### src/rtl/calendar_counter_if.sv
// Month/leap date interface between the calendar counter (slave) and its user (master).
interface calendar_counter_if #(
  parameter int YEAR_W = 12
);
  logic              tick;
  logic              load;
  logic [4:0]        ld_day;
  logic [3:0]        ld_month;
  logic [YEAR_W-1:0] ld_year;
  logic              adv_valid;
  logic [7:0]        adv_days;
  logic              adv_ready;
  logic              adv_done;
  logic [4:0]        day;
  logic [3:0]        month;
  logic [YEAR_W-1:0] year;
  logic              leap;
  logic              m28, m29, m30, m31;
  logic              month_end;
  logic              year_end;
  logic              load_err;

  modport master (
    output tick, load, ld_day, ld_month, ld_year, adv_valid, adv_days,
    input  adv_ready, adv_done, day, month, year, leap, m28, m29, m30, m31,
           month_end, year_end, load_err
  );

  modport slave (
    input  tick, load, ld_day, ld_month, ld_year, adv_valid, adv_days,
    output adv_ready, adv_done, day, month, year, leap, m28, m29, m30, m31,
           month_end, year_end, load_err
  );
endinterface

### src/rtl/calendar_counter.sv
// Day/month/year date register with single-day ticks, validated loads and a multi-day advance FSM.
// Define CALENDAR_GREGORIAN_EN for the Gregorian leap rule; the default build uses the Julian rule.
//
// state | meaning
// IDLE  | ready for a new advance request; ticks are honoured
// STEP  | one day step per cycle until rem is exhausted
// DONE  | advance finished; adv_done is raised on the way back to IDLE
module calendar_counter #(
  parameter int YEAR_W     = 12,
  parameter int RESET_YEAR = 2000
) (
  input  logic               clk,
  input  logic               rst,
  calendar_counter_if.slave  bus
);

  localparam logic [1:0] IDLE = 2'd0;
  localparam logic [1:0] STEP = 2'd1;
  localparam logic [1:0] DONE = 2'd2;

  logic [1:0]        state_q;
  logic [7:0]        rem_q;
  logic [4:0]        day_q;
  logic [3:0]        month_q;
  logic [YEAR_W-1:0] year_q;
  logic              adv_done_q;
  logic              month_end_q;
  logic              year_end_q;
  logic              load_err_q;

  function automatic logic is_leap(input logic [YEAR_W-1:0] y);
`ifdef CALENDAR_GREGORIAN_EN
    int yi;
    yi = int'(y);
    is_leap = ((yi % 4) == 0 && (yi % 100) != 0) || (yi % 400) == 0;
`else
    is_leap = (y[1:0] == 2'b00);
`endif
  endfunction

  function automatic logic [4:0] month_len(input logic [3:0] m, input logic lp);
    case (m)
      4'd2:                     month_len = lp ? 5'd29 : 5'd28;
      4'd4, 4'd6, 4'd9, 4'd11:  month_len = 5'd30;
      default:                  month_len = 5'd31;
    endcase
  endfunction

  logic              leap_cur;
  logic [4:0]        len_cur;
  logic              last_day;
  logic              last_month;
  logic [4:0]        nxt_day;
  logic [3:0]        nxt_month;
  logic [YEAR_W-1:0] nxt_year;
  logic              load_ok;
  logic              step_en;

  always_comb begin
    leap_cur   = is_leap(year_q);
    len_cur    = month_len(month_q, leap_cur);
    last_day   = (day_q >= len_cur);
    last_month = (month_q == 4'd12);
    nxt_day    = last_day ? 5'd1 : day_q + 5'd1;
    nxt_month  = month_q;
    nxt_year   = year_q;
    if (last_day) begin
      nxt_month = last_month ? 4'd1 : month_q + 4'd1;
      if (last_month) nxt_year = year_q + 1'b1;  // wraps at 2^YEAR_W
    end
    load_ok = (bus.ld_month >= 4'd1) && (bus.ld_month <= 4'd12) && (bus.ld_day >= 5'd1) &&
              (bus.ld_day <= month_len(bus.ld_month, is_leap(bus.ld_year)));
    // A STEP-state step outranks tick; ticks outside IDLE are dropped.
    step_en = !bus.load && ((state_q == STEP) || (state_q == IDLE && bus.tick));
  end

  always_ff @(posedge clk) begin
    if (rst) begin
      state_q     <= IDLE;
      rem_q       <= 8'd0;
      day_q       <= 5'd1;
      month_q     <= 4'd1;
      year_q      <= YEAR_W'(RESET_YEAR);
      adv_done_q  <= 1'b0;
      month_end_q <= 1'b0;
      year_end_q  <= 1'b0;
      load_err_q  <= 1'b0;
    end else begin
      adv_done_q  <= 1'b0;
      month_end_q <= 1'b0;
      year_end_q  <= 1'b0;
      load_err_q  <= 1'b0;
      if (bus.load) begin
        if (load_ok) begin
          day_q   <= bus.ld_day;
          month_q <= bus.ld_month;
          year_q  <= bus.ld_year;
        end else begin
          load_err_q <= 1'b1;
        end
        state_q <= IDLE;
      end else begin
        if (step_en) begin
          day_q       <= nxt_day;
          month_q     <= nxt_month;
          year_q      <= nxt_year;
          month_end_q <= last_day;
          year_end_q  <= last_day && last_month;
        end
        case (state_q)
          IDLE: begin
            if (bus.adv_valid) begin
              rem_q   <= bus.adv_days;
              state_q <= (bus.adv_days == 8'd0) ? DONE : STEP;
            end
          end
          STEP: begin
            rem_q <= rem_q - 8'd1;
            if (rem_q == 8'd1) state_q <= DONE;
          end
          DONE: begin
            adv_done_q <= 1'b1;
            state_q    <= IDLE;
          end
          default: state_q <= IDLE;
        endcase
      end
    end
  end

  assign bus.adv_ready = (state_q == IDLE);
  assign bus.adv_done  = adv_done_q;
  assign bus.day       = day_q;
  assign bus.month     = month_q;
  assign bus.year      = year_q;
  assign bus.leap      = leap_cur;
  assign bus.m28       = (len_cur == 5'd28);
  assign bus.m29       = (len_cur == 5'd29);
  assign bus.m30       = (len_cur == 5'd30);
  assign bus.m31       = (len_cur == 5'd31);
  assign bus.month_end = month_end_q;
  assign bus.year_end  = year_end_q;
  assign bus.load_err  = load_err_q;

endmodule

### src/flat_wrapper.sv
// flat-port wrapper written by rule: the top's interface ports become plain ports
module calendar_counter_flat 
#(
  parameter int YEAR_W     = 12,
  parameter int RESET_YEAR = 2000
)
  (clk, rst, bus_tick, bus_load, bus_ld_day, bus_ld_month, bus_ld_year, bus_adv_valid, bus_adv_days, bus_adv_ready, bus_adv_done, bus_day, bus_month, bus_year, bus_leap, bus_m28, bus_m29, bus_m30, bus_m31, bus_month_end, bus_year_end, bus_load_err);
  calendar_counter_if #(.YEAR_W(YEAR_W)) bus_i ();
  input  logic clk;
  input  logic rst;
  input wire logic [$bits(bus_i.tick)-1:0] bus_tick;
  input wire logic [$bits(bus_i.load)-1:0] bus_load;
  input wire logic [$bits(bus_i.ld_day)-1:0] bus_ld_day;
  input wire logic [$bits(bus_i.ld_month)-1:0] bus_ld_month;
  input wire logic [$bits(bus_i.ld_year)-1:0] bus_ld_year;
  input wire logic [$bits(bus_i.adv_valid)-1:0] bus_adv_valid;
  input wire logic [$bits(bus_i.adv_days)-1:0] bus_adv_days;
  output wire logic [$bits(bus_i.adv_ready)-1:0] bus_adv_ready;
  output wire logic [$bits(bus_i.adv_done)-1:0] bus_adv_done;
  output wire logic [$bits(bus_i.day)-1:0] bus_day;
  output wire logic [$bits(bus_i.month)-1:0] bus_month;
  output wire logic [$bits(bus_i.year)-1:0] bus_year;
  output wire logic [$bits(bus_i.leap)-1:0] bus_leap;
  output wire logic [$bits(bus_i.m28)-1:0] bus_m28;
  output wire logic [$bits(bus_i.m29)-1:0] bus_m29;
  output wire logic [$bits(bus_i.m30)-1:0] bus_m30;
  output wire logic [$bits(bus_i.m31)-1:0] bus_m31;
  output wire logic [$bits(bus_i.month_end)-1:0] bus_month_end;
  output wire logic [$bits(bus_i.year_end)-1:0] bus_year_end;
  output wire logic [$bits(bus_i.load_err)-1:0] bus_load_err;
  assign bus_i.tick = bus_tick;
  assign bus_i.load = bus_load;
  assign bus_i.ld_day = bus_ld_day;
  assign bus_i.ld_month = bus_ld_month;
  assign bus_i.ld_year = bus_ld_year;
  assign bus_i.adv_valid = bus_adv_valid;
  assign bus_i.adv_days = bus_adv_days;
  assign bus_adv_ready = bus_i.adv_ready;
  assign bus_adv_done = bus_i.adv_done;
  assign bus_day = bus_i.day;
  assign bus_month = bus_i.month;
  assign bus_year = bus_i.year;
  assign bus_leap = bus_i.leap;
  assign bus_m28 = bus_i.m28;
  assign bus_m29 = bus_i.m29;
  assign bus_m30 = bus_i.m30;
  assign bus_m31 = bus_i.m31;
  assign bus_month_end = bus_i.month_end;
  assign bus_year_end = bus_i.year_end;
  assign bus_load_err = bus_i.load_err;
  calendar_counter #(.YEAR_W(YEAR_W), .RESET_YEAR(RESET_YEAR)) u_core (.clk(clk), .rst(rst), .bus(bus_i));
endmodule
### config.mk
export PLATFORM = ihp-sg13g2
export DESIGN_NAME = calendar_counter_flat
export DESIGN_NICKNAME = d
export VERILOG_FILES = /design/src/rtl/calendar_counter_if.sv /design/src/rtl/calendar_counter.sv /design/src/flat_wrapper.sv
export SDC_FILE = /design/constraint.sdc
export NUM_CORES = 1
export LEC_CHECK = 0
export CORE_MARGIN = 20
export CORE_UTILIZATION = 47
export DETAILED_ROUTE_END_ITERATION = 6
export DONT_BUFFER_PORTS = 1
export HOLD_SLACK_MARGIN = 0.12
export PLACE_DENSITY = 0.78
export SETUP_SLACK_MARGIN = 0.05
export SYNTH_ARGS = -nofsm -noshare
export SYNTH_HDL_FRONTEND = slang
export SYNTH_SLANG_ARGS = --single-unit
### constraint.sdc
create_clock -name clk -period 1.56 [get_ports clk]
set_clock_uncertainty 0.2 [all_clocks]
set_input_delay 0.312 -clock clk [delete_from_list [all_inputs] [get_ports clk]]
set_output_delay 0.312 -clock clk [all_outputs]
set_load 0.01 [all_outputs]
### ihp-sg13g2_excerpts/config.mk
# Some lines of ihp-sg13g2/config.mk
# A value set with ?= is a default, which the design's own settings replace.
export DONT_USE_CELLS += \
sg13g2_lgcp_1 \
sg13g2_sighold \
sg13g2_slgcp_1 \
sg13g2_dfrbp_2
export CORE_MARGIN ?= 17.5
export PLACE_DENSITY ?= 0.65
export MIN_ROUTING_LAYER    ?= Metal2
export MAX_ROUTING_LAYER    ?= Metal5
### ihp-sg13g2_excerpts/tech.lef
# Some lines of ihp-sg13g2/lef/sg13g2_tech.lef
LAYER Metal1
  TYPE ROUTING ;
  DIRECTION HORIZONTAL ;
  PITCH 0.42 ;
  WIDTH 0.16 ;
END Metal1
LAYER Metal2
  TYPE ROUTING ;
  DIRECTION VERTICAL ;
  PITCH 0.48 ;
  WIDTH 0.20 ;
END Metal2
LAYER Metal3
  TYPE ROUTING ;
  DIRECTION HORIZONTAL ;
  PITCH 0.42 ;
  WIDTH 0.20 ;
END Metal3
LAYER Metal4
  TYPE ROUTING ;
  DIRECTION VERTICAL ;
  PITCH 0.48 ;
  WIDTH 0.20 ;
END Metal4
LAYER Metal5
  TYPE ROUTING ;
  DIRECTION HORIZONTAL ;
  PITCH 0.42 ;
  WIDTH 0.20 ;
END Metal5
# Some lines of ihp-sg13g2/lef/sg13g2_stdcell.lef
SITE CoreSite
  CLASS CORE ;
  SIZE 0.48 BY 3.78 ;
END CoreSite
### ihp-sg13g2_excerpts/setRC.tcl
# Some lines of ihp-sg13g2/setRC.tcl
# kohm/um and pF/um, for estimates until the routed wires are extracted.
set_layer_rc -layer Metal2 -resistance 2.53519E-03 -capacitance 1.69121E-04
set_layer_rc -layer Metal3 -resistance 1.54329E-03 -capacitance 1.82832E-04
set_layer_rc -layer Metal4 -resistance 6.31424E-04 -capacitance 1.66454E-04
set_layer_rc -layer Metal5 -resistance 6.84051E-04 -capacitance 8.57431E-05
set_wire_rc -signal -resistance 2.07259E-03 -capacitance 1.73072E-04
set_wire_rc -clock -resistance 2.48603E-03 -capacitance 1.44812E-04
### ihp-sg13g2_excerpts/cells.lib
/* Excerpt of the cell library that the flow read, with its values unchanged. It holds, for a
   selection of cell families, the type with the most instances after synthesis (run 1). Some cells
   of the worst setup path after layout (run 1) are included. Delay tables are given for some arcs
   of that path. Other cells, attributes and tables are omitted. */
/* ihp-sg13g2/lib/sg13g2_stdcell_typ_1p20V_25C.lib */
library (sg13g2_stdcell_typ_1p20V_25C) {
  delay_model : table_lookup;
  capacitive_load_unit (1,pf);
  leakage_power_unit : "1pW";
  time_unit : "1ns";
  voltage_unit : "1V";
  nom_temperature : 25;
  nom_voltage : 1.2;
  operating_conditions (sg13g2_stdcell_typ_1p20V_25C) {
    process : 1;
    temperature : 25;
    voltage : 1.2;
  }
  lu_table_template (TIMING_DELAY_7x7ds1) {
    variable_1 : input_net_transition;
    variable_2 : total_output_net_capacitance;
  }
  cell (sg13g2_a21oi_1) {
    area : 9.072;
    cell_leakage_power : 114.477;
    pin (Y) {
      direction : "output";
      function : "!((A1*A2)+B1)";
      max_capacitance : 0.3;
    }
    pin (A1) {
      direction : "input";
      capacitance : 0.00301392;
    }
    pin (A2) {
      direction : "input";
      capacitance : 0.00304949;
    }
    pin (B1) {
      direction : "input";
      capacitance : 0.00287829;
    }
  }
  cell (sg13g2_dfrbpq_1) {
    area : 48.9888;
    cell_leakage_power : 510.516;
    pin (Q) {
      direction : "output";
      function : "IQ";
      max_capacitance : 0.3;
    }
    pin (CLK) {
      direction : "input";
      capacitance : 0.00276968;
    }
    pin (D) {
      direction : "input";
      capacitance : 0.00141962;
    }
    pin (RESET_B) {
      direction : "input";
      capacitance : 0.00508666;
    }
    ff (IQ,IQN) {
      clear : "RESET_B'";
      clocked_on : "CLK";
      next_state : "D";
    }
  }
  cell (sg13g2_dfrbpq_2) {
    area : 50.8032;
    pin (Q) {
      direction : "output";
      function : "IQ";
      max_capacitance : 0.6;
      timing () {
        related_pin : "CLK";
        timing_sense : non_unate;
        timing_type : rising_edge;
        cell_rise (TIMING_DELAY_7x7ds1) {
          index_1 ("0.0186, 0.0966, 0.174, 0.3294, 0.6408, 1.263, 2.5074");
          index_2 ("0.001, 0.0468, 0.078, 0.1296, 0.216, 0.36, 0.6");
          values ( \
            "0.167479, 0.239245, 0.282804, 0.354412, 0.474129, 0.673521, 1.006", \
            "0.205028, 0.276785, 0.320311, 0.392013, 0.511729, 0.711206, 1.04357", \
            "0.230715, 0.302456, 0.345941, 0.417511, 0.537241, 0.736556, 1.0695", \
            "0.269105, 0.340814, 0.384362, 0.455974, 0.575667, 0.774967, 1.10725", \
            "0.3243, 0.396061, 0.439583, 0.511148, 0.630938, 0.830225, 1.16242", \
            "0.400433, 0.47233, 0.515871, 0.587529, 0.707205, 0.906748, 1.23883", \
            "0.502744, 0.575123, 0.618683, 0.690349, 0.810033, 1.00941, 1.34157" \
          );
        }
      }
    }
    pin (CLK) {
      direction : "input";
      capacitance : 0.00277906;
    }
    pin (D) {
      direction : "input";
      capacitance : 0.00142328;
    }
    pin (RESET_B) {
      direction : "input";
      capacitance : 0.00513072;
    }
    ff (IQ,IQN) {
      clear : "RESET_B'";
      clocked_on : "CLK";
      next_state : "D";
    }
  }
  cell (sg13g2_nor2_1) {
    area : 7.2576;
    cell_leakage_power : 82.9235;
    pin (Y) {
      direction : "output";
      function : "!(A+B)";
      max_capacitance : 0.3;
    }
    pin (A) {
      direction : "input";
      capacitance : 0.00304068;
    }
    pin (B) {
      direction : "input";
      capacitance : 0.00291906;
    }
  }
  cell (sg13g2_nor4_2) {
    area : 21.7728;
    pin (Y) {
      direction : "output";
      function : "!(A+B+C+D)";
      max_capacitance : 0.6;
      timing () {
        related_pin : "C";
        timing_sense : negative_unate;
        timing_type : combinational;
        cell_rise (TIMING_DELAY_7x7ds1) {
          index_1 ("0.0186, 0.0966, 0.174, 0.3294, 0.6408, 1.263, 2.5074");
          index_2 ("0.001, 0.0468, 0.078, 0.1296, 0.216, 0.36, 0.6");
          values ( \
            "0.0914896, 0.366506, 0.550948, 0.855455, 1.36546, 2.2153, 3.6316", \
            "0.115165, 0.392629, 0.577629, 0.883228, 1.39341, 2.24354, 3.6603", \
            "0.13108, 0.416917, 0.602156, 0.908036, 1.41844, 2.26848, 3.6865", \
            "0.153907, 0.466131, 0.653109, 0.959166, 1.47017, 2.32141, 3.73868", \
            "0.184139, 0.555214, 0.753106, 1.06475, 1.57717, 2.42881, 3.84633", \
            "0.230443, 0.693614, 0.92144, 1.25852, 1.78741, 2.64101, 4.05772", \
            "0.308915, 0.898428, 1.17894, 1.57503, 2.16212, 3.05847, 4.48963" \
          );
        }
      }
    }
    pin (A) {
      direction : "input";
      capacitance : 0.00575888;
    }
    pin (B) {
      direction : "input";
      capacitance : 0.00571716;
    }
    pin (C) {
      direction : "input";
      capacitance : 0.00567206;
    }
    pin (D) {
      direction : "input";
      capacitance : 0.00553397;
    }
  }
}
# == Yosys cells after proc, flatten, opt, wreduce, memory -nomap -nowiden ==
# Cells that the tools add are included.
# word_totals
regBits,35
inputBits,34
out_inout_bits,31
word_cells,93
# classes
addsub,4
order_cmp,5
n_eq_ne,21
muxes,26
bitwise,2
n_reduce_logical,26
# ops
op,count
12-bit two-way mux,5
"4-bit equality test, second input constant",5
"5-bit equality test, second input constant",4
4-bit two-way mux,5
5-bit two-way mux,4
5-bit case mux with 2 select lines,2
"4-bit by 3-bit equality test with 1-bit output, second input constant",4
8-bit case mux with 2 select lines,1
"12-bit by 1-bit adder with 12-bit output, second input constant",1
"4-bit by 2-bit equality test with 1-bit output, second input constant",2
"8-bit by 1-bit equality test with 1-bit output, second input constant",1
8-bit zero test,1
8-bit two-way mux,1
2-bit nonzero test,4
4-bit OR reduction,2
"8-bit by 1-bit subtractor with 8-bit output, second input constant",1
1-bit logical AND,6
2-bit zero test,3
2-bit two-way mux,3
3-bit AND reduction,2
"5-bit by 1-bit adder with 5-bit output, second input constant",1
"5-bit by 1-bit >= comparator with 1-bit output, second input constant",1
5-bit >= comparator,1
5-bit less-or-equal comparator,1
other kinds (16),23

# == Depth between registers and ports, before layout ==
# Gate-level depths: netlist (run 1).
# depth
ltp_word,7
mapped_depth,8
depth_no_buf,6

# == Worst setup path before layout (run 1) ==
# No wires, ideal clock.
# synth_timing
path_type,input port to flip-flop
start,input port bus_load
end,"register u_core.year_q[9], in the netlist u_core.bus.year[9]"
setup_ns,0.117
arrival_time_ns,1.261
required_ns,1.243
path_slack_ns,-0.018
stages,8
path_buffers,2
path_cell_list,buf_4 > nor2_2 > nand4_1 > nor4_2 > buf_8 > nand3_1 > nand3b_1 > a21o_1
# synth_between
elab_chain_len,4
elab_cells_between_ends,8
classes_between,eq/ne (1); mux (1); reduce/logical (6)
# synth_lines
item,line,source
from (decl),flat_wrapper.sv:12,input wire logic [$bits(bus_i.load)-1:0] bus_load;
1-bit zero test,calendar_counter.sv:74,step_en = !bus.load && ((state_q == STEP) || (state_q == IDLE && bus.tick));
1-bit logical AND,calendar_counter.sv:74,
2-bit nonzero test (no source line),n/a,
4-bit AND reduction (no source line),n/a,
to (signal assigned),calendar_counter.sv:83,year_q <= YEAR_W'(RESET_YEAR);
to (signal assigned),calendar_counter.sv:97,year_q <= bus.ld_year;
to (signal assigned),calendar_counter.sv:106,year_q <= nxt_year;
to (decl),calendar_counter.sv:25,logic [YEAR_W-1:0] year_q;
# Several ways; a longest one is shown, not always the timed one.
# A chain may end at the register's enable or synchronous reset.

# == Worst setup path in the final report (run 1) ==
# layout_timing
start,"register u_core.month_q[2], in the netlist u_core.bus.month[2]"
end,"register u_core.year_q[6], in the netlist u_core.bus.year[6]"
# layout_between
elab_chain_len,6
elab_cells_between_ends,12
classes_between,order compare (1); eq/ne (6); mux (1); reduce/logical (4)
# layout_lines
item,line,source
from (decl),calendar_counter.sv:24,logic [3:0] month_q;
from (signal assigned),calendar_counter.sv:96,month_q <= bus.ld_month;
from (signal assigned),calendar_counter.sv:105,month_q <= nxt_month;
4-bit by 3-bit equality test with 1-bit output or 4-bit equality test (tied branches),calendar_counter.sv:42,case (m)
4-bit OR reduction,calendar_counter.sv:42,
5-bit case mux with 2 select lines,calendar_counter.sv:42,
5-bit >= comparator,calendar_counter.sv:62,last_day = (day_q >= len_cur);
2-bit nonzero test (no source line),n/a,
4-bit AND reduction (no source line) *,n/a,
# Every way passes the cells marked *; elsewhere a longest branch is shown, timed or not.

# == Use of the excerpt's cells after synthesis (run 1) ==
# synth_cell_usage
cell_type,count,total_area_um2
dfrbpq_1,35,1714.6
a21oi_1,28,254.0
nor2_1,26,188.7
nor4_2,2,43.5
types not in the excerpt (30),223,2256.4
all cells,314,4457.3

# == Cell delays on the worst setup path of the routed design (run 1) ==
# Extracted parasitics: loads include the wires, and delays are computed at the effective capacitance, not at the whole load.
# layout_path_start
path_type,flip-flop to flip-flop
launch_clk_at_ns,0.2250
# layout_arcs
cell_type,arc,edges,wire_delay_in_ns,in_slew_ns,fanout,load_cap_pF,cell_delay_ns
dfrbpq_2,CLK->Q,rise->rise,0.0000,0.0424,4,0.0165,0.2032
nor2b_2,B_N->Y,rise->rise,0.0002,0.0464,1,0.0042,0.1016
nand4_1,C->Y,rise->fall,0.0000,0.0512,2,0.0132,0.1880
buf_1,A->X,fall->fall,0.0003,0.1756,1,0.0087,0.1256
nor4_2,C->Y,fall->rise,0.0002,0.0402,2,0.0168,0.1930
buf_4,A->X,rise->rise,0.0004,0.1968,8,0.0406,0.1825
a21o_2,B1->X,rise->rise,0.0005,0.0612,5,0.0271,0.1171
o21ai_1,B1->Y,rise->fall,0.0005,0.0709,1,0.0038,0.0577
a21o_1,A1->X,fall->fall,0.0000,0.0454,1,0.0038,0.1103
# layout_capture
arrival_time_ns,1.5061
required_ns,1.4705
path_slack_ns,-0.0356

==> flow_summary.json, run 1 <==
{
  "ctsHoldBuffers": 5,
  "slew_violations": 0,
  "critPathKind": "reg2reg",
  "synth_comb_area_leader": "simple AND/OR/NAND/NOR gates",
  "rrSetupSlack_ns": -0.04,
  "yosysMostFrequentCell": "dfrbpq_1",
  "worstPathArrival_ns": 1.51,
  "path_clk_slew_ns": 0.04,
  "relSlewSlack_pct": 86.93,
  "via_count": 2537,
  "status": "finished with violations",
  "hold_violations": 27,
  "worstPathMaxFanout": 8,
  "synth_area_per_cell_um2": 14.20,
  "clkPwrFrac_pct": 21.9,
  "timing.rr.start": "u_core.bus.month[2]$_SDFFE_PP0P_",
  "fanout_violations": 0,
  "diodes": 0,
  "io_buffers": 0,
  "fp.dieW_um": 137.4,
  "clockRootBuffer": "buf_4",
  "finalSetupViolations": 11,
  "num_tap_cells": 0,
  "rsz0062_at_grt": "true",
  "combPwrFrac_pct": 14.3,
  "dp_slack_ns": -0.04910,
  "post-route-util_pct": 56.73,
  "drc": 0,
  "clock_sinks": 35,
  "ant_nets": 0,
  "seq_area_frac_synth_pct": 38.47,
  "synthMuxAreaShare_pct": 2.442,
  "ir_worst_vdd_v": 0.002316,
  "synth-xor-area-share_pct": 1.303,
  "track_usage_pct": 7.305,
  "critical_path_required_ns": 1.47,
  "power_density_nw_per_um2": 387.9,
  "dr.pass1.iters": 4,
  "yosys_warnings": 1,
  "grt_pass1_vias": 2438,
  "placementRows": 25,
  "h-tree-depth": 3,
  "grt_max_degree": 37,
  "synth_top_area_share_pct": 38.47,
  "whs_ns": -0.05599,
  "finalPower_mw": 2.017,
  "period_share_pct": 102.3,
  "synth_compound_area_share_pct": 19.65,
  "dieArea_um2": 18880,
  "clockBufferDepth": 2,
  "period_needed_ns": 1.596,
  "wl_per_cell_um": 24.94,
  "die_h_um": 137.4,
  "timing.rr.end": "u_core.bus.year[6]$_SDFFE_PP1P_",
  "swShare_pct": 20.79,
  "synthCells": 314,
  "violations": "hold timing, setup timing",
  "p_leak_nw": 263.6,
  "core_um2": 9163,
  "nNetsFinal": 441,
  "initial_core_util_pct": 48.65,
  "ys_ff_latch": 35,
  "synth-simple-area-share_pct": 29.59,
  "fmax_mhz": 626.7,
  "hp-class": "in2reg",
  "synthTopCellsByArea": "dfrbpq_1, a21oi_1, a22oi_1, o21ai_1, nor2_1",
  "grt_overflow": 0,
  "critPathCaptureType": "register",
  "synth_top_area_cell": "dfrbpq_1",
  "post-dp-hpwl_mm": 7.523,
  "ff2ff_path_depth": 8,
  "clock_latency_ns": 0.23,
  "worst_pin_slew_ns": 0.3278,
  "drive_above_1_share_pct": 9.512,
  "ys_top_cells_by_count": "dfrbpq_1, a21oi_1, nor2_1, nand2_1, o21ai_1",
  "antenna_found_initial": 0,
  "area_growth_pct": 16.61,
  "drtIter0Drc": 234,
  "grt_pass1_wl_mm": 15.74,
  "vias_per_cell": 6.188,
  "cts_made_buffers": 9,
  "io_pins": 65,
  "startpoint": "u_core.bus.month[2]$_SDFFE_PP0P_",
  "p_sw_uw": 419.2,
  "p_seq_share_pct": 63.7,
  "synth_area_um2": 4458,
  "crit_path_start_kind": "register",
  "cts_tree": "built",
  "post-route-worst-setup-slack_ns": -0.03561,
  "max_cap_viol_count": 0,
  "p_int_mw": 1.597,
  "synthFlopType": "dfrbpq_1",
  "ys_types": 34,
  "critPathCapture": "u_core.bus.year[6]$_SDFFE_PP1P_",
  "wl_mm": 10.23,
  "gp_congestion": 0.5631
}
## power groups by stage
stage	logic (mW)	registers [mW]	clock network, mW
global route	0.318	1.29	0.490
floorplan	0.220	1.30	0
finish	0.289	1.29	0.442
detailed placement	0.251	1.30	0
CTS	0.269	1.29	0.454
global placement	0.246	1.30	0
## sequential cells by signal, indices dropped and copies added, names as in the netlist
name / flops
u_core.bus.month: 4
u_core.bus.year_end: 1
u_core.state_q: 2
u_core.bus.year: 12
u_core.rem_q: 8
u_core.bus.day: 5
u_core.bus.load_err: 1
u_core.bus.adv_done: 1
u_core.bus.month_end: 1
## worst min-delay path by stage
| stage | cells after the start | start | endpoint | slack [ns] |
|---|---|---|---|---|
| 2_1_floorplan | 2 | u_core.rem_q[6]$_SDFFE_PP0P_ | u_core.rem_q[6]$_SDFFE_PP0P_ | 0.08 |
| 3_3_place_gp | 2 | u_core.rem_q[6]$_SDFFE_PP0P_ | u_core.rem_q[6]$_SDFFE_PP0P_ | 0.10 |
| 3_5_place_dp | 2 | u_core.rem_q[6]$_SDFFE_PP0P_ | u_core.rem_q[6]$_SDFFE_PP0P_ | 0.11 |
| 4_1_cts | 1 | rst | u_core.bus.year_end$_SDFF_PP0_ | -0.05 |
| 5_1_grt | 1 | rst | u_core.bus.year_end$_SDFF_PP0_ | -0.08 |
| 6_report | 1 | rst | u_core.bus.year_end$_SDFF_PP0_ | -0.06 |
## metal layers
metal | vias to the layer above | GRT usage (%) | wire [um]
Metal2 | 1144 | 18.83 | 5191
Metal4 | 0 | 0 | 510
Metal5 | - | 0 | 0
Metal1 | 1294 | - | -
Metal3 | 99 | 11.32 | 4523
## layout by cell type, fill, tap and decap left out, drive strengths merged
cell and instances:
or2 11, dlygate4sd3 5, tiehi 35, and3 5, o21ai 22, nand2 25, xor2 2, inv 22
buf 73, a21o 10, a221oi 6, nand3b 2, dfrbpq 35, nor4 10, mux2 6, nor2 28
nand2b 8, a22oi 19, nor3 18, a21oi 28, xnor2 2, and4 1, nand3 17, nor2b 11
nand4 4, and2 5
## final cells by class
type                            instances  area (um^2)
Fill cell                             541         3964
Multi-Input combinational cell        240         2399
Sequential cell                        35         1720
Timing Repair Buffer                   69        575.2
Tie cell                               35        254.0
Clock buffer                            9        130.6
Inverter                               17        92.53
Clock inverter                          5        27.22
## timing repair
action                                  4_1_cts  5_1_grt
resized for setup                             6       12
setup buffers                                15        9
pin swaps                                     2       13
endpoints found under the hold margin        35       32
endpoints found under the setup margin       13       22
## critical path: stages (launching register included)
cell and delay [ns]:
dfrbpq_2 0.20, nor2b_2 0.10, nand4_1 0.19, buf_1 0.13, nor4_2 0.19, buf_4 0.18
a21o_2 0.12, o21ai_1 0.06, a21o_1 0.11
## cells by family after synthesis
group,count (synthesis)
muxes,6
and+or+nand+nor,145
DFF,35
buffers and inverters,38
other,1
AOI/OAI and AO/OA,85
xor gates and xnor gates,4
## stage by stage
stage	TNS, ns	instance area (um^2)	cells
6_report	-0.2036	5198	410
5_1_grt	-0.9825	5198	410
3_5_place_dp	-0.2184	4701	364
3_3_place_gp	-0.0007642	4701	364
2_1_floorplan	0	4736	348
4_1_cts	0	5066	398
No activity file was read; power rests on OpenSTA's default activity.
==> run 2: changes to the inputs <==
--- a/config.mk
+++ b/config.mk
@@ -5,12 +5,13 @@
 export SDC_FILE = /design/constraint.sdc
 export NUM_CORES = 1
 export LEC_CHECK = 0
-export CORE_MARGIN = 20
+export CORE_MARGIN = 24
 export CORE_UTILIZATION = 47
 export DETAILED_ROUTE_END_ITERATION = 6
 export DONT_BUFFER_PORTS = 1
 export HOLD_SLACK_MARGIN = 0.12
 export PLACE_DENSITY = 0.78
+export RECOVER_POWER = 100
 export SETUP_SLACK_MARGIN = 0.05
 export SYNTH_ARGS = -nofsm -noshare
 export SYNTH_HDL_FRONTEND = slang
==> run 2 against run 1 <==
Sequential share of layout area is 0.67 points higher. Final area shrank 1.9%. Hold slack barely moved. Combinational power is 3% lower. Utilization fell by 1.1 points. The run ends with hold timing unresolved. Clock power is essentially flat. Fmax is 6.1% higher. Sequential cell count is the same. Critical path type unchanged. Routed wire length up 1.1%. Register-to-register slack improved by 0.09 ns. First-iteration DRC count is 25% lower.
==> flow_summary.json, run 2 (synthesis results as in run 1) <==
{
  "status": "finished with violations",
  "violations": "hold timing",
  "io_pins": 65,
  "wl_per_cell_um": 26.25,
  "n_fill_cell": 554,
  "critical_path_required_ns": 1.46,
  "largest_register_ffs": 12,
  "slew_violations": 0,
  "die_h_um": 145.4,
  "drtIter0Drc": 175,
  "whs_ns": -0.05557,
  "p_seq_share_pct": 64.1,
  "worstPathArrival_ns": 1.41,
  "power_density_nw_per_um2": 394.0,
  "wl_mm": 10.34,
  "layout_commonest_cell": "buf_1",
  "worstPathMaxFanout": 8,
  "cts_made_buffers": 9,
  "p_sw_uw": 415.4,
  "setup_tns_ns": 0,
  "hold_depth": 1,
  "combPwrFrac_pct": 14.0,
  "vias_per_cell": 6.327,
  "critPathKind": "reg2reg",
  "clockBufferDepth": 2,
  "p_int_mw": 1.594,
  "rrSetupSlack_ns": 0.06,
  "gp_congestion": 0.5219,
  "clock_sinks": 35,
  "period_share_pct": 96.36,
  "grt_max_degree": 37,
  "track_usage_pct": 6.612,
  "post-dp-hpwl_mm": 7.775,
  "critPathCaptureType": "register",
  "crit_buf_inv": 2,
  "initial_core_util_pct": 48.65,
  "dieArea_um2": 21140,
  "ctsHoldBuffers": 5,
  "fp.dieW_um": 145.4,
  "ff2ff_path_depth": 8,
  "grt_pass1_wl_mm": 16.15,
  "crit_top_cell": "buf_8",
  "placementRows": 25,
  "clockRootBuffer": "buf_4",
  "grt_pass1_vias": 2455,
  "hold_violations": 27,
  "clock_latency_ns": 0.22,
  "antenna_found_initial": 0,
  "fmax_mhz": 665.2,
  "rsz0062_at_grt": "true",
  "h-tree-depth": 3,
  "max_cap_viol_count": 0,
  "clkPwrFrac_pct": 21.9,
  "area_growth_pct": 14.41,
  "num_tap_cells": 0,
  "path_clk_slew_ns": 0.05,
  "diodes": 0,
  "finalSetupViolations": 0,
  "place_area_um2": 4710,
  "grt_overflow": 0,
  "finalPower_mw": 2.010,
  "fin_area_um2": 5100,
  "critical-path-slowest-cell": "nor4_2",
  "worst_pin_slew_ns": 0.3357,
  "io_buffers": 0,
  "ff_latch_area_um2": 1722,
  "p_leak_nw": 267.4,
  "path_delay_family": "simple AND/OR/NAND/NOR gates",
  "ant_nets": 0,
  "path_depth": 8,
  "dr.pass1.iters": 4,
  "post-route-util_pct": 55.66,
  "drive_above_1_share_pct": 9.137,
  "crit_path_start_kind": "register",
  "period_needed_ns": 1.503,
  "drc": 0,
  "fanout_violations": 0,
  "nNetsFinal": 425,
  "via_count": 2493,
  "multi_input_area_um2": 2399,
  "max_stage_delay_ns": 0.23,
  "cp_cell_sequence": "nor2b_2 > nand4_1 > nor4_2 > buf_8 > buf_8 > nand3_1 > nand3b_1 > a21o_1",
  "cts_tree": "built",
  "core_um2": 9163,
  "swShare_pct": 20.67,
  "relSlewSlack_pct": 86.61,
  "ir_worst_vdd_v": 0.004268,
  "hp-class": "in2reg",
  "layout_common_cells": "buf_1, tiehi, dfrbpq_1, a21oi_1, nor2_1"
}
run 2: per-layer routing:
metal   GRT usage (%)  wire length (um)  vias to the layer above
Metal1              -                 -                     1264
Metal2          16.41              5137                     1116
Metal3          10.63              4647                      113
Metal4        0.06443               556                        0
Metal5              0                 0                        -
run 2: worst paths after layout:
path | from | to
max | u_core.bus.month[2]$_SDFFE_PP0P_ | u_core.bus.year[6]$_SDFFE_PP1P_
min | rst | u_core.bus.day[1]$_SDFFE_PP0P_
max reg2reg | u_core.bus.month[2]$_SDFFE_PP0P_ | u_core.bus.year[6]$_SDFFE_PP1P_
min reg2reg | u_core.rem_q[7]$_SDFFE_PP0P_ | u_core.rem_q[7]$_SDFFE_PP0P_
run 2: timing repair:
item,in CTS,in global routing
pin swaps,2,10
endpoints found under the setup margin,11,23
endpoints found under the hold margin,35,32
setup buffers,6,5
resized for setup,3,15
run 2: worst register-to-register path, stage by stage (launching register included):
cell      delay (ns)
dfrbpq_2        0.21
nor2b_2         0.10
nand4_1         0.18
nor4_2          0.23
buf_8           0.14
buf_8           0.08
nand3_1         0.08
nand3b_1        0.06
a21o_1          0.10
run 2: metrics by stage:
stage	instances	setup slack [ns]
2_1_floorplan	348	0.01565
3_5_place_dp	361	-0.008553
3_3_place_gp	361	0.01594
6_report	394	0.05674
4_1_cts	386	0.05329
5_1_grt	394	0.007252
run 2: final cells by class:
type,instances,share of cell area [%]
repair buffers,53,9.321
clock buffers,9,2.561
inverters,17,1.814
flip-flops and latches,35,33.76
tie cells,35,4.980
multi-input cells,240,47.03
clock inverters,5,0.5336
run 2: power by group through the flow:
stage	clock network, mW	logic [mW]	registers, mW
4_1_cts	0.455	0.269	1.29
3_3_place_gp	0	0.246	1.30
3_5_place_dp	0	0.252	1.30
6_report	0.441	0.281	1.29
5_1_grt	0.492	0.314	1.29
2_1_floorplan	0	0.220	1.30
==> run 3: changes to the inputs <==
--- a/config.mk
+++ b/config.mk
@@ -6,11 +6,12 @@
 export NUM_CORES = 1
 export LEC_CHECK = 0
 export CORE_MARGIN = 24
-export CORE_UTILIZATION = 47
+export CORE_UTILIZATION = 35
 export DETAILED_ROUTE_END_ITERATION = 6
 export DONT_BUFFER_PORTS = 1
 export HOLD_SLACK_MARGIN = 0.12
-export PLACE_DENSITY = 0.78
+export MAX_ROUTING_LAYER = Metal4
+export PLACE_DENSITY = 0.63
 export RECOVER_POWER = 100
 export SETUP_SLACK_MARGIN = 0.05
 export SYNTH_ARGS = -nofsm -noshare
==> run 3 against run 2 <==
The flow still finishes with violations (hold timing). Critical path depth stayed put. Combinational power hardly changed. Hold slack improved by 0.00095 ns. Global-route usage up 0.98 points. Count of clock-buffer cells in the layout stayed put. Fmax fell by 0.37%. Sequential share of layout area shrank 0.25 points. Clock power up 3%. Worst setup slack lost 0.0056 ns. Register-to-register slack is essentially flat. Power is 0.53% higher. Critical path type unchanged.
==> flow_summary.json, run 3 (synthesis results as in run 1) <==
{
  "status": "finished with violations",
  "violations": "hold timing",
  "cts_made_buffers": 9,
  "vias_per_cell": 6.179,
  "place_area_um2": 4745,
  "area_growth_pct": 15.38,
  "critPathKind": "reg2reg",
  "hold_path_end": "u_core.bus.year[5]$_SDFFE_PP0P_",
  "period_needed_ns": 1.509,
  "fp.dieW_um": 160.9,
  "initial_core_util_pct": 36.05,
  "setup_tns_ns": 0,
  "post-route-util_pct": 41.60,
  "crit_buf_inv": 2,
  "dr.pass1.iters": 4,
  "grt_pass1_vias": 2375,
  "clock_latency_ns": 0.22,
  "grt_pass1_wl_mm": 16.13,
  "hold_violations": 27,
  "path_clk_slew_ns": 0.04,
  "diodes": 0,
  "post-route-worst-setup-slack_ns": 0.05118,
  "grt_max_degree": 37,
  "via_count": 2447,
  "drc": 0,
  "drive_above_1_share_pct": 10.61,
  "hold_depth": 1,
  "fmax_mhz": 662.8,
  "io_buffers": 0,
  "ctsHoldBuffers": 4,
  "core_um2": 12370,
  "clockBufferDepth": 2,
  "track_usage_pct": 7.591,
  "crit_top_cell": "or2_1",
  "placementRows": 29,
  "critical_path_required_ns": 1.47,
  "path_delay_family": "compound AO/OA/AOI/OAI gates",
  "die_h_um": 160.9,
  "grt_overflow": 0,
  "nNetsFinal": 427,
  "period_share_pct": 96.72,
  "worst_pin_slew_ns": 0.3519,
  "wl_mm": 10.61,
  "ant_nets": 0,
  "n_fill_cell": 814,
  "whs_ns": -0.05462,
  "crit_path_start_kind": "register",
  "max_stage_delay_ns": 0.22,
  "hp-start": "rst",
  "wl_per_cell_um": 26.79,
  "dieArea_um2": 25880,
  "gp_congestion": 0.6747,
  "ir_worst_vdd_v": 0.005760,
  "ff2ff_path_depth": 8,
  "critical-path-slowest-cell": "a221oi_1",
  "max_cap_viol_count": 0,
  "power_density_nw_per_um2": 392.7,
  "post-dp-hpwl_mm": 8.164,
  "timing.rr.end": "u_core.bus.year[4]$_SDFFE_PP1P_",
  "fin_area_um2": 5144,
  "io_pins": 65,
  "p_leak_nw": 463.5,
  "finalSetupViolations": 0,
  "cp_cell_sequence": "buf_2 > or2_1 > a221oi_1 > nor4_2 > buf_8 > a21o_2 > a22oi_1 > or2_1",
  "drtIter0Drc": 136,
  "largest_register_ffs": 12,
  "clockRootBuffer": "buf_4",
  "layout_common_cells": "buf_1, tiehi, dfrbpq_1, nor2_1, a21oi_1",
  "h-tree-depth": 3,
  "relSlewSlack_pct": 85.96,
  "clock_sinks": 35,
  "slew_violations": 0,
  "antenna_found_initial": 0,
  "critPathCaptureType": "register",
  "rrSetupSlack_ns": 0.05,
  "rsz0062_at_grt": "true",
  "num_tap_cells": 0,
  "cts_tree": "built",
  "layout_commonest_cell": "buf_1",
  "hp-class": "in2reg",
  "worstPathMaxFanout": 8,
  "fanout_violations": 0,
  "worstPathArrival_ns": 1.42,
  "timing.rr.start": "u_core.bus.month[2]$_SDFFE_PP0P_",
  "dp_slack_ns": -0.03472
}
[run 3: repair_timing]
item,4_1_cts,5_1_grt
pin swaps,2,15
endpoints found under the hold margin,35,32
setup endpoints to repair,12,19
setup buffers,5,9
resized for setup,2,15
[run 3: cell type report]
class,instances,area (um^2),area share (%)
clock inverters,5,27.22,0.5291
inverters,17,92.53,1.799
repair buffers,55,511.7,9.947
flip-flops and latches,35,1724,33.51
multi-input cells,240,2404,46.74
clock buffers,9,130.6,2.540
tie cells,35,254.0,4.938
[run 3: how the worst max path moves through the flow]
stage | endpoint | cells past startpoint | start | slack (ns)
global placement | u_core.bus.year[6]$_SDFFE_PP1P_ | 8 | bus_load | -0.04
detailed placement | u_core.bus.year[9]$_SDFFE_PP1P_ | 8 | bus_tick | -0.03
finish | u_core.bus.year[4]$_SDFFE_PP1P_ | 8 | u_core.bus.month[2]$_SDFFE_PP0P_ | 0.05
floorplan | u_core.bus.year[9]$_SDFFE_PP1P_ | 8 | bus_load | 0.02
CTS | u_core.bus.year[9]$_SDFFE_PP1P_ | 9 | u_core.bus.month[2]$_SDFFE_PP0P_ | 0.05
global route | u_core.bus.year[0]$_SDFFE_PP0P_ | 9 | u_core.bus.month[3]$_SDFFE_PP0P_ | -0.02
[run 3: worst reg2reg max path, stage delays in order, from the launching register on]
cell and delay [ns]:
dfrbpq_2 0.19, buf_2 0.09, or2_1 0.12, a221oi_1 0.22, nor4_2 0.10, buf_8 0.10
a21o_2 0.17, a22oi_1 0.10, or2_1 0.10
[run 3: power by group]
| group | switching (mW) | internal (mW) | total (mW) |
|---|---|---|---|
| combinational | 0.162 | 0.119 | 0.281 |
| sequential | 0.0298 | 1.25 | 1.28 |
| clock | 0.234 | 0.221 | 0.455 |
[run 3: through the flow]
| step | total power [mW] | instances |
|---|---|---|
| final | 2.020 | 396 |
| after global routing | 2.115 | 396 |
| after CTS | 2.021 | 387 |
| after detailed placement | 1.558 | 364 |
| after global placement | 1.553 | 364 |
| after floorplan | 1.518 | 348 |
[run 3: layer usage]
metal	wire [um]	part of all wire, %	global-route usage, %
Metal5	0	0	-
Metal4	278	2.6	0.1219
Metal3	4936	47	8.824
Metal2	5394	51	13.46
